===== config.mk =====
export PLATFORM = asap7
export DESIGN_NAME = uart_word_recv_flat
export DESIGN_NICKNAME = d
export VERILOG_FILES = /design/src/rtl/uart_word_recv_if.sv /design/src/rtl/uart_word_recv.sv /design/src/flat_wrapper.sv
export SDC_FILE = /design/constraint.sdc
export NUM_CORES = 1
export LEC_CHECK = 0
export ABC_AREA = 1
export BUFFER_PORTS_ARGS = -buffer_cell BUFx4_ASAP7_75t_R
export CORE_ASPECT_RATIO = 1.75
export CORE_MARGIN = 2
export CORE_UTILIZATION = 45
export CORNER = BC
export DETAILED_ROUTE_END_ITERATION = 6
export PLACE_DENSITY = 0.66
export SYNTH_ARGS = -nofsm -noshare
export SYNTH_HDL_FRONTEND = slang
export SYNTH_SLANG_ARGS = --single-unit

===== constraint.sdc =====
# times in ps, capacitances in fF
create_clock -name clk -period 203 [get_ports clk]
set_input_delay 40.6 -clock clk [delete_from_list [all_inputs] [get_ports clk]]
set_output_delay 40.6 -clock clk [all_outputs]
set_load 1 [all_outputs]

===== src/rtl/uart_word_recv_if.sv =====
// Bus bundle between uart_word_recv, the uart_rx register reader it drives,
// and the word consumer that drains the packed-word FIFO.
interface uart_word_recv_if #(
    parameter int FIFO_DEPTH = 8
);
    localparam int CNT_W = $clog2(FIFO_DEPTH) + 1;

    // uart_rx request/response side
    logic             rx_en;
    logic [3:0]       rx_addr;
    logic [7:0]       rx_data;
    logic             rx_busy;
    logic             rx_done;

    // packed-word consumer side
    logic             word_rd;
    logic [31:0]      word_data;
    logic             word_valid;
    logic [CNT_W-1:0] word_count;

    // The word receiver itself
    modport master (
        output rx_en, rx_addr,
        input  rx_data, rx_busy, rx_done,
        input  word_rd,
        output word_data, word_valid, word_count
    );

    // The environment around it (uart_rx plus the word consumer)
    modport slave (
        input  rx_en, rx_addr,
        output rx_data, rx_busy, rx_done,
        output word_rd,
        input  word_data, word_valid, word_count
    );
endinterface


===== src/rtl/uart_word_recv.sv =====
// Polls the AXI UART Lite status register through uart_rx, reads one RX byte
// whenever the RX-valid bit is set, packs four bytes into a 32-bit word and
// queues the words in a first-word-fall-through FIFO for the core to drain.
module uart_word_recv #(
    parameter int         FIFO_DEPTH = 8,
    parameter bit         BIG_ENDIAN = 1'b1,
    parameter logic [3:0] STAT_ADDR  = 4'h8,
    parameter logic [3:0] RXF_ADDR   = 4'h0
) (
    input logic             clk,
    input logic             rst,
    uart_word_recv_if.master bus
);
    localparam int AW = $clog2(FIFO_DEPTH);
    localparam int CW = AW + 1;

    typedef enum logic [2:0] {
        IDLE,
        STAT_REQ,
        STAT_WAIT,
        DATA_REQ,
        DATA_WAIT
    } state_t;

    state_t        state;
    state_t        state_nxt;

    logic [1:0]    byte_cnt;
    logic [7:0]    byte0;
    logic [7:0]    byte1;
    logic [7:0]    byte2;
    logic          byte_wr;
    logic          push;
    logic          pop;
    logic [31:0]   word_in;

    logic [31:0]   mem [FIFO_DEPTH];
    logic [AW-1:0] wr_ptr;
    logic [AW-1:0] rd_ptr;
    logic [CW-1:0] count;
    logic          full;
    logic          empty;

    // Byte order inside the word: first received byte is b0.
    function automatic logic [31:0] pack_word(input logic [7:0] b0,
                                              input logic [7:0] b1,
                                              input logic [7:0] b2,
                                              input logic [7:0] b3);
        logic [31:0] w;
        if (BIG_ENDIAN) w = {b0, b1, b2, b3};
        else            w = {b3, b2, b1, b0};
        return w;
    endfunction

    assign full    = (count == CW'(FIFO_DEPTH));
    assign empty   = (count == '0);
    assign word_in = pack_word(byte0, byte1, byte2, bus.rx_data);
    assign pop     = bus.word_rd && !empty;

    // Request outputs decode straight from the state, so the address stays put
    // for the whole life of an outstanding read.
    assign bus.rx_en   = (state == STAT_REQ) || (state == DATA_REQ);
    assign bus.rx_addr = ((state == DATA_REQ) || (state == DATA_WAIT)) ? RXF_ADDR : STAT_ADDR;

    assign bus.word_data  = empty ? 32'd0 : mem[rd_ptr];
    assign bus.word_valid = !empty;
    assign bus.word_count = count;

    // FSM state register
    always_ff @(posedge clk) begin
        if (rst) state <= IDLE;
        else     state <= state_nxt;
    end

    // Next-state logic; rx_done outside the two WAIT states is a stale
    // completion from before a reset and is deliberately ignored.
    always_comb begin
        state_nxt = state;
        byte_wr   = 1'b0;
        push      = 1'b0;
        unique case (state)
            IDLE: begin
                // Only the word-completing byte needs a free FIFO slot.
                if (!bus.rx_busy && ((byte_cnt != 2'd3) || !full))
                    state_nxt = STAT_REQ;
            end
            STAT_REQ: begin
                state_nxt = STAT_WAIT;
            end
            STAT_WAIT: begin
                if (bus.rx_done)
                    state_nxt = bus.rx_data[0] ? DATA_REQ : IDLE;
            end
            DATA_REQ: begin
                state_nxt = DATA_WAIT;
            end
            DATA_WAIT: begin
                if (bus.rx_done) begin
                    byte_wr   = 1'b1;
                    push      = (byte_cnt == 2'd3) && !full;
                    state_nxt = IDLE;
                end
            end
            default: state_nxt = IDLE;
        endcase
    end

    // Byte slot counter; wraps 3 -> 0 as the word is pushed.
    always_ff @(posedge clk) begin
        if (rst)          byte_cnt <= 2'd0;
        else if (byte_wr) byte_cnt <= byte_cnt + 2'd1;
    end

    // Holding registers for the first three bytes; the fourth goes straight in.
    always_ff @(posedge clk) begin
        if (byte_wr) begin
            case (byte_cnt)
                2'd0:    byte0 <= bus.rx_data;
                2'd1:    byte1 <= bus.rx_data;
                2'd2:    byte2 <= bus.rx_data;
                default: ;
            endcase
        end
    end

    // FIFO pointers and occupancy; simultaneous push and pop leaves count alone.
    always_ff @(posedge clk) begin
        if (rst) begin
            wr_ptr <= '0;
            rd_ptr <= '0;
            count  <= '0;
        end else begin
            if (push) wr_ptr <= wr_ptr + AW'(1);
            if (pop)  rd_ptr <= rd_ptr + AW'(1);
            count <= count + CW'(push) - CW'(pop);
        end
    end

    // FIFO storage; contents are don't-care until written.
    always_ff @(posedge clk) begin
        if (push) mem[wr_ptr] <= word_in;
    end
endmodule


===== src/flat_wrapper.sv =====
// flat-port wrapper written by rule: the top's interface ports become plain ports
module uart_word_recv_flat 
#(
    parameter int         FIFO_DEPTH = 8,
    parameter bit         BIG_ENDIAN = 1'b1,
    parameter logic [3:0] STAT_ADDR  = 4'h8,
    parameter logic [3:0] RXF_ADDR   = 4'h0
)
  (clk, rst, bus_rx_en, bus_rx_addr, bus_rx_data, bus_rx_busy, bus_rx_done, bus_word_rd, bus_word_data, bus_word_valid, bus_word_count);
  uart_word_recv_if #(.FIFO_DEPTH(FIFO_DEPTH)) bus_i ();
  input logic clk;
  input logic rst;
  output wire logic [$bits(bus_i.rx_en)-1:0] bus_rx_en;
  output wire logic [$bits(bus_i.rx_addr)-1:0] bus_rx_addr;
  input wire logic [$bits(bus_i.rx_data)-1:0] bus_rx_data;
  input wire logic [$bits(bus_i.rx_busy)-1:0] bus_rx_busy;
  input wire logic [$bits(bus_i.rx_done)-1:0] bus_rx_done;
  input wire logic [$bits(bus_i.word_rd)-1:0] bus_word_rd;
  output wire logic [$bits(bus_i.word_data)-1:0] bus_word_data;
  output wire logic [$bits(bus_i.word_valid)-1:0] bus_word_valid;
  output wire logic [$bits(bus_i.word_count)-1:0] bus_word_count;
  assign bus_rx_en = bus_i.rx_en;
  assign bus_rx_addr = bus_i.rx_addr;
  assign bus_i.rx_data = bus_rx_data;
  assign bus_i.rx_busy = bus_rx_busy;
  assign bus_i.rx_done = bus_rx_done;
  assign bus_i.word_rd = bus_word_rd;
  assign bus_word_data = bus_i.word_data;
  assign bus_word_valid = bus_i.word_valid;
  assign bus_word_count = bus_i.word_count;
  uart_word_recv #(.FIFO_DEPTH(FIFO_DEPTH), .BIG_ENDIAN(BIG_ENDIAN), .STAT_ADDR(STAT_ADDR), .RXF_ADDR(RXF_ADDR)) u_core (.clk(clk), .rst(rst), .bus(bus_i));
endmodule

## Word level (Yosys, flattened, before mapping)

Memories as Yosys holds them, arrays and structs flattened. A register that Yosys moved wholly into a read port is not among the register bits.
Cells that the tools add are included.
W data, S select, Z words.

- Add/subtract/negate cells: 5
- Eq/ne operators: 12
- Mux-type cells: 15
- Reduce and logical (&&, ||, !) cells: 16

Operators with widths:

| cell | count |
|---|---|
| $mux W32 | 1 |
| $mux W3 | 5 |
| $pmux W3 S5 | 1 |
| $add A3 B1 Y3 const B | 2 |
| $eq A3 B2 Y1 const B | 2 |
| $mux W1 | 6 |
| $ne A2 B2 Y1 const B | 3 |
| $reduce_and A2 Y1 | 3 |
| $add A4 B1 Y4 | 1 |
| $eq A2 B2 Y1 const B | 2 |
| $eq A4 B4 Y1 const B | 1 |
| $logic_not A4 Y1 | 1 |
| $mux W4 | 1 |
| $sub A4 B1 Y4 | 1 |
| $eq A3 B1 Y1 const B | 1 |
| $eq A3 B3 Y1 const B | 1 |
| $logic_and A1 B1 Y1 | 3 |
| $logic_not A1 Y1 | 3 |
| $logic_not A3 Y1 | 1 |
| $logic_or A1 B1 Y1 | 3 |
| $reduce_and A3 Y1 | 1 |
| $add A2 B1 Y2 const B | 1 |
| $eq A2 B1 Y1 const B | 1 |
| $logic_not A2 Y1 | 1 |
| 2 further kinds | 2 |

- Bits in registers: 39
- RAM bits: 256
- Bits of input ports: 13
- Word-level logic and storage cells: 57
- Memories: 1

Memories:

| memory | depth | bits a word | read ports | clocked after memory_dff | write ports | line | RTL |
|---|---|---|---|---|---|---|---|
| u_core.mem | 8 | 32 | 1 | 1 | 1 | uart_word_recv.sv:37 | `logic [31:0] mem [FIFO_DEPTH];` |

## Logic depth before layout (Yosys ltp)

Gate-level depths: netlist of run 1.

- Depth in word-level cells: 7
- Depth in mapped cells: 11
- Depth with buffers taken out: 9

## Worst setup path after synthesis of run 1

No wires, ideal clock.

- Kind: reg2reg
- Start point: register u_core.byte_cnt[0]
- End point: register u_core.count[1] (netlist: u_core.bus.word_count[1])
- Data arrival time: 206.0 ps
- Path slack: -18.1 ps
- Cell stages (with the launch flop): 10
- Clock period less this slack: 221.1 ps
- Cells stage by stage: DFFHQNx1 -> INVx1 -> NAND2x1 -> AOI21x1 -> INVx1 -> NOR2x2 -> BUFx3 -> NAND2x1 -> FAx1 -> AND2x2

- Cells in the longest elaborated chain, start to end: 6

Ends and longest elaborated chain:

| what | line | RTL |
|---|---|---|
| start, declared | uart_word_recv.sv:28 | `logic [1:0] byte_cnt;` |
| start signal, assigned | uart_word_recv.sv:111 | `else if (byte_wr) byte_cnt <= byte_cnt + 2'd1;` |
| $eq A2 B2 Y1 | uart_word_recv.sv:100 | `push = (byte_cnt == 2'd3) && !full;` |
| $logic_and A1 B1 Y1 | uart_word_recv.sv:100 |  |
| $mux W1 | uart_word_recv.sv:98 | `if (bus.rx_done) begin` |
| $mux W1 | uart_word_recv.sv:81 | `unique case (state)` |
| $add A4 B1 Y4 | uart_word_recv.sv:135 | `count <= count + CW'(push) - CW'(pop);` |
| $sub A4 B1 Y4 | uart_word_recv.sv:135 |  |
| end signal, assigned | uart_word_recv.sv:135 |  |
| end, declared | uart_word_recv.sv:40 | `logic [CW-1:0] count;` |

Every way passes these cells.
A chain may end at the register's enable or synchronous reset.

==> impl_metrics.env, run 1 <==
export IMPL_outcome="finished, violations left"
export IMPL_violations="negative setup slack"
export IMPL_drt_iter0_markers=334
export IMPL_area_growth_pct=21.0
export IMPL_nets=1688
export IMPL_setup_viol=295
export IMPL_drv_slew=0
export IMPL_rr_worst_depth=12
export IMPL_num_vias=14897
export IMPL_die_x_um=20.0
export IMPL_min_to="u_core.byte0[7]"
export IMPL_syn_inst=1534
export IMPL_min_path_type="in -> reg"
export IMPL_synth_cell_types=26
export IMPL_yosysMostFrequentCell="AO21x1"
export IMPL_yosys_warnings=1
export IMPL_p_leak_uw=0.198
export IMPL_die_area_um2=638
export IMPL_grt_pass1_vias=13182
export IMPL_end_kind="output port"
export IMPL_clkLatencyLatePin_ps=66
export IMPL_post_drt_wl_per_cell_um=2.83
export IMPL_synth_top_cell_area_share=0.432
export IMPL_avgViaCountPerCell=7.90
export IMPL_fin_ws_ps=-84.1
export IMPL_antenna_left=0
export IMPL_rows=102
export IMPL_grt_max_degree=49
export IMPL_grt_pass1_wl_mm=7.57
export IMPL_cts_buffers=15
export IMPL_cp_max_fo=17
export IMPL_hold_depth=2
export IMPL_grtUsageTotal=0.0921
export IMPL_async_flop_share=0
export IMPL_fin_crit_ps=287
export IMPL_rrSetupSlack_ps=-32
export IMPL_drive_gt1_frac=0.260
export IMPL_rr_startpoint="u_core.bus.word_count[0]"
export IMPL_htree_num_levels=1
export IMPL_cap_violations=0
export IMPL_cts_tree="done"
export IMPL_synthTopCellsByArea="DFFHQNx1 (43%), AO21x1 (23%), OAI21x1 (15%)"
export IMPL_min_from="bus_rx_data[7]"
export IMPL_yosys_area_top_type="DFFHQNx1"
export IMPL_drc_errors=0
export IMPL_n_antenna_cell=0
export IMPL_gp_congestion=0.569
export IMPL_path_clk_slew_ps=23
export IMPL_gr_total_overflow=0
export IMPL_dp_hpwl_mm=3.32
export IMPL_synthesis_area_um2=201
export IMPL_reg2reg_to="u_core.mem[1][25]"
export IMPL_routed_wl_mm=5.33
export IMPL_clockBufferDepth=3
export IMPL_clock_sinks=298
export IMPL_initial_utilization=0.460
export IMPL_io_pins=55
export IMPL_hold_viol=0
export IMPL_io_buffer_count=51
export IMPL_cts_root_buf="BUFx8"
export IMPL_rsz0062_at_grt="yes"
export IMPL_ys_flop_type="DFFHQNx1"
export IMPL_instances_no_fill=1886
export IMPL_power_density_mw_per_mm2=25700
export IMPL_tightest_slew_ps=96.5
export IMPL_period_share=1.41
export IMPL_critPathArrivalTime_ps=246
export IMPL_finClkSkew_ps=7.52
export IMPL_placedCellCount=1758
export IMPL_coreArea_um2=437
export IMPL_die_y_um=32.0
export IMPL_ys_ff_latch=298
export IMPL_crit_required_ps=162
export IMPL_yosysSeqAreaShare=0.432
export IMPL_fmax_ghz=3.48
export IMPL_dr_pass1_iters=4
export IMPL_p_total_uw=6250
export IMPL_worstSetupStartpointType="register"
export IMPL_ys_top_cells_by_count="AO21x1 (532), DFFHQNx1 (298), OAI21x1 (251)"
export IMPL_ir_drop_uv=13100
export IMPL_syn_avg_cell_area_um2=0.131
export IMPL_crit_type="reg -> out"
export IMPL_max_slew_margin=0.698
state kept, by name, indices dropped and copies added (netlist names), named ones only:
signal                 flops
u_core.state               3
u_core.rd_ptr              3
u_core.byte1               8
u_core.byte_cnt            2
u_core.wr_ptr              3
u_core.bus.word_count      4
u_core.byte2               8
u_core.mem               256
u_core.byte0               8
stage by stage:
| stage | utilization | hold WS, ps | cell area (µm²) | setup slack, ps | TNS, ps |
|---|---|---|---|---|---|
| final | 0.556 | 3.55 | 243 | -84.1 | -6864 |
| after global routing | 0.556 | 0.292 | 243 | -90.4 | -8828 |
| after CTS | 0.531 | 0.920 | 232 | -80.3 | -5035 |
| after detailed placement | 0.491 | 36.4 | 215 | -10.4 | -630 |
| after global placement | 0.491 | 36.1 | 215 | -9.93 | -416 |
| after floorplan | - | 35.1 | 201 | 0.0966 | 0 |
what timing repair did:
item	4_1_cts	5_1_grt
endpoints found under the hold margin	4	1
hold buffers	3	1
setup buffers	33	38
cloned	22	18
setup endpoints to repair	186	301
gates resized for setup	121	158
pin swaps	21	42
placed cells by master (no fill, tap or decap), types with 16 or more instances in the layout:
cell type    n
DFFHQNx1   296
NAND2x1     16
BUFx12f     47
NAND2x2     49
INVx1       55
BUFx3       86
OAI21x1    251
AOI21x1     41
BUFx6f      99
AO21x1     532
OA21x2      45
BUFx4       43
NOR2x1      31
AND3x1      16
kinds of logic (layout without fill, tap and decap cells):
kind of cell,count (synthesis),count (layout),share of synthesized area
AO/OA/AOI/OAI,870,870,0.424
adder cells (fa/ha/maj),1,1,0.00102
AND/OR/NAND/NOR,127,127,0.0588
buffers and inverters,233,379,0.0801
XOR/XNOR,4,4,0.00319
other,1,3,0.000218
flip-flops,298,298,0.432
critical path: stages, from the launching register on:
cell      delay (ps)
DFFHQNx2          51
INVx4             16
BUFx6f            21
BUFx3             22
AO21x1            16
AO21x1            16
AOI21x1           10
BUFx4             20
power by group:
group / total (µW) / internal (µW) / switching, µW
Clock: 1590 / 815 / 773
Sequential: 2390 / 2280 / 107
Combinational: 2270 / 1220 / 1050
final cells by class:
type / count / area, µm²
fill: 2122 / 194
multi-input combinational: 1002 / 101
sequential: 298 / 86.9
timing repair buffer: 289 / 40.4
tap: 204 / 5.95
clock buffer: 22 / 5.86
inverter: 65 / 3.12
clock inverter: 3 / 0.219
tie: 3 / 0.131
layer usage:
metal,wire length [µm],part of all wire,global-route usage
M2,1710,0.32,0.193
M3,3010,0.56,0.216
M4,502,0.094,0.0146
M5,111,0.021,0.0154
M6,0,0,0
M7,0,0,0
how the worst max path moves through the flow:
stage | from | end
after floorplan | u_core.byte_cnt[0] | u_core.bus.word_count[1]
after global placement | register | bus_word_data[9]
after detailed placement | u_core.byte_cnt[1] | u_core.mem[0][9]
after CTS | register | bus_word_data[4]
after global routing | register | bus_word_data[31]
final | register | bus_word_data[5]
Power figures use the tool's default switching activity.
==> inputs of run 2 (changes only) <==
- PLACE_DENSITY: 0.66 -> not set
- clock period: 203 -> 370 ps (I/O delays scaled with it)
==> run 2 against run 1 <==
  * The run now ends clean
  * Hold slack better by 17 ps
  * Sequential share of layout area is 5.7 points higher
  * Combinational power fell by 54%
  * First-iteration DRC count down 24%
  * Cell area is 14% lower
  * Global-route usage fell by 0.14 points
  * Critical path type unchanged
==> impl_metrics.env, run 2 (synthesis gave the netlist of run 1 again) <==
export IMPL_cp_max_fo=65
export IMPL_area_growth_pct=4.32
export IMPL_min_from="rst"
export IMPL_outcome="completed"
export IMPL_multiInputGateArea_um2=98.0
export IMPL_cts_setup_buffers=0
export IMPL_io_buffer_count=51
export IMPL_rows=102
export IMPL_combPwrFrac=0.323
export IMPL_final_common_cell="AO21x1"
export IMPL_internal_power_uw=2240
export IMPL_crit_type="reg -> out"
export IMPL_cap_violations=0
export IMPL_num_vias=13880
export IMPL_n_antenna_cell=0
export IMPL_cts_tree="done"
export IMPL_htree_num_levels=1
export IMPL_rrSetupSlack_ps=97
export IMPL_gr_total_overflow=0
export IMPL_placedCellCount=1665
export IMPL_postPlaceCellArea_um2=203
export IMPL_p_clk_frac=0.272
export IMPL_period_share=0.985
export IMPL_finClkSkew_ps=7.53
export IMPL_fillers=2219
export IMPL_end_kind="output port"
export IMPL_area_sequential_um2=86.9
export IMPL_instances_no_fill=1691
export IMPL_grtUsageTotal=0.0907
export IMPL_die_x_um=20.0
export IMPL_reg2reg_to="u_core.mem[4][3]"
export IMPL_antenna_left=0
export IMPL_die_y_um=32.0
export IMPL_grt_pass1_vias=12630
export IMPL_setup_viol=0
export IMPL_p_sw_uw=1010
export IMPL_drt_iter0_markers=255
export IMPL_ir_drop_uv=5530
export IMPL_dr_pass1_iters=4
export IMPL_critPathArrivalTime_ps=290
export IMPL_hold_depth=2
export IMPL_p_total_uw=3250
export IMPL_max_slew_margin=0.605
export IMPL_rr_worst_depth=9
export IMPL_tns_ps=0
export IMPL_hold_viol=0
export IMPL_nets=1493
export IMPL_coreArea_um2=437
export IMPL_cts_buffers=16
export IMPL_drv_slew=0
export IMPL_netSwitchingFraction=0.310
export IMPL_initial_utilization=0.460
export IMPL_clock_sinks=298
export IMPL_clkLatencyLatePin_ps=67
export IMPL_rr_startpoint="u_core.bus.word_count[2]"
export IMPL_min_path_type="in -> reg"
export IMPL_crit_required_ps=296
export IMPL_gp_congestion=0.545
export IMPL_clockBufferDepth=3
export IMPL_grt_pass1_wl_mm=7.40
export IMPL_cts_root_buf="BUFx8"
export IMPL_post_drt_wl_per_cell_um=2.93
export IMPL_path_clk_slew_ps=21
export IMPL_avgViaCountPerCell=8.21
export IMPL_die_area_um2=638
export IMPL_routed_wl_mm=4.95
export IMPL_worstSetupStartpointType="register"
export IMPL_hold_ws_ps=20.1
export IMPL_tightest_slew_ps=126
export IMPL_power_density_mw_per_mm2=15500
export IMPL_io_pins=55
export IMPL_drc_errors=0
export IMPL_rsz0062_at_grt="no"
export IMPL_pwr_share_seq=0.405
export IMPL_fmax_ghz=2.74
export IMPL_drive_gt1_frac=0.126
export IMPL_final_cell_mix="AO21x1 (532), DFFHQNx1 (297), OAI21x1 (251)"
export IMPL_grt_max_degree=66
export IMPL_min_to="u_core.bus.word_count[3]"
export IMPL_dp_hpwl_mm=2.91
export IMPL_stdcell_area_um2=210
export IMPL_largest_reg_flops=256
export IMPL_top_register="u_core.mem"
export IMPL_fin_crit_ps=364
export IMPL_p_leak_uw=0.141
run 2: cell count changes in the layout (fill, tap and decap cells not counted), moves of 7 or more:
cell,previous run,this run
INVx3,8,1
BUFx12f,47,0
NAND2x2,49,6
BUFx3,86,30
BUFx6f,99,10
NAND2x1,16,59
BUFx4,43,51
INVx1,55,62
BUFx4f,11,2
run 2: routing by layer:
metal,up-vias,track usage,wire length [µm],share of wire
M6,0,0,0,0
M7,-,0,0,0
M2,7953,0.197,1780,0.36
M3,724,0.209,2720,0.55
M5,0,0.0116,64,0.013
M4,50,0.0137,391,0.079
M1,5153,-,-,-
run 2: cell type report:
| class | instances | share of cell area |
|---|---|---|
| Clock buffer | 25 | 0.0292 |
| Sequential cell | 298 | 0.414 |
| Multi-Input combinational cell | 1002 | 0.467 |
| Clock inverter | 1 | 0.000487 |
| Tie cell | 3 | 0.000626 |
| Timing Repair Buffer | 93 | 0.0457 |
| Tap cell | 204 | 0.0284 |
| Inverter | 65 | 0.0140 |
run 2: how the worst max path moves through the flow:
| stage | cells past startpoint | startpoint | to | slack, ps |
|---|---|---|---|---|
| 2_1_floorplan | 7 | register | bus_word_data[10] | 147 |
| 3_3_place_gp | 8 | bus_rx_done | u_core.mem[4][5] | 79 |
| 3_5_place_dp | 8 | bus_rx_done | u_core.mem[4][5] | 78 |
| 4_1_cts | 7 | register | bus_word_data[28] | 7 |
| 5_1_grt | 7 | register | bus_word_data[28] | 0.6 |
| 6_report | 7 | register | bus_word_data[25] | 6 |
run 2: through the flow:
step            util  worst slack, ps
3_5_place_dp   0.465             78.3
3_3_place_gp   0.465             79.4
5_1_grt        0.480            0.566
2_1_floorplan      -              147
4_1_cts        0.480             7.40
6_report       0.480             5.70
run 2: critical path, cell delays in order (launching register included):
cell and delay (ps):
DFFHQNx2 47, BUFx8 32, BUFx6f 36, AO21x1 23, AO21x1 16, AO21x1 16
AOI21x1 9, BUFx4 23
run 2: power groups by stage:
stage | clock [µW] | sequential (µW) | combinational [µW]
2_1_floorplan | 0 | 1310 | 755
3_5_place_dp | 0 | 1360 | 1060
5_1_grt | 924 | 1320 | 1110
3_3_place_gp | 0 | 1360 | 1060
4_1_cts | 894 | 1320 | 1060
6_report | 886 | 1320 | 1050
run 2: what timing repair did:
item	4_1_cts	5_1_grt
hold buffers	0	0
endpoints found under the setup margin	0	4
gates resized for setup	0	2
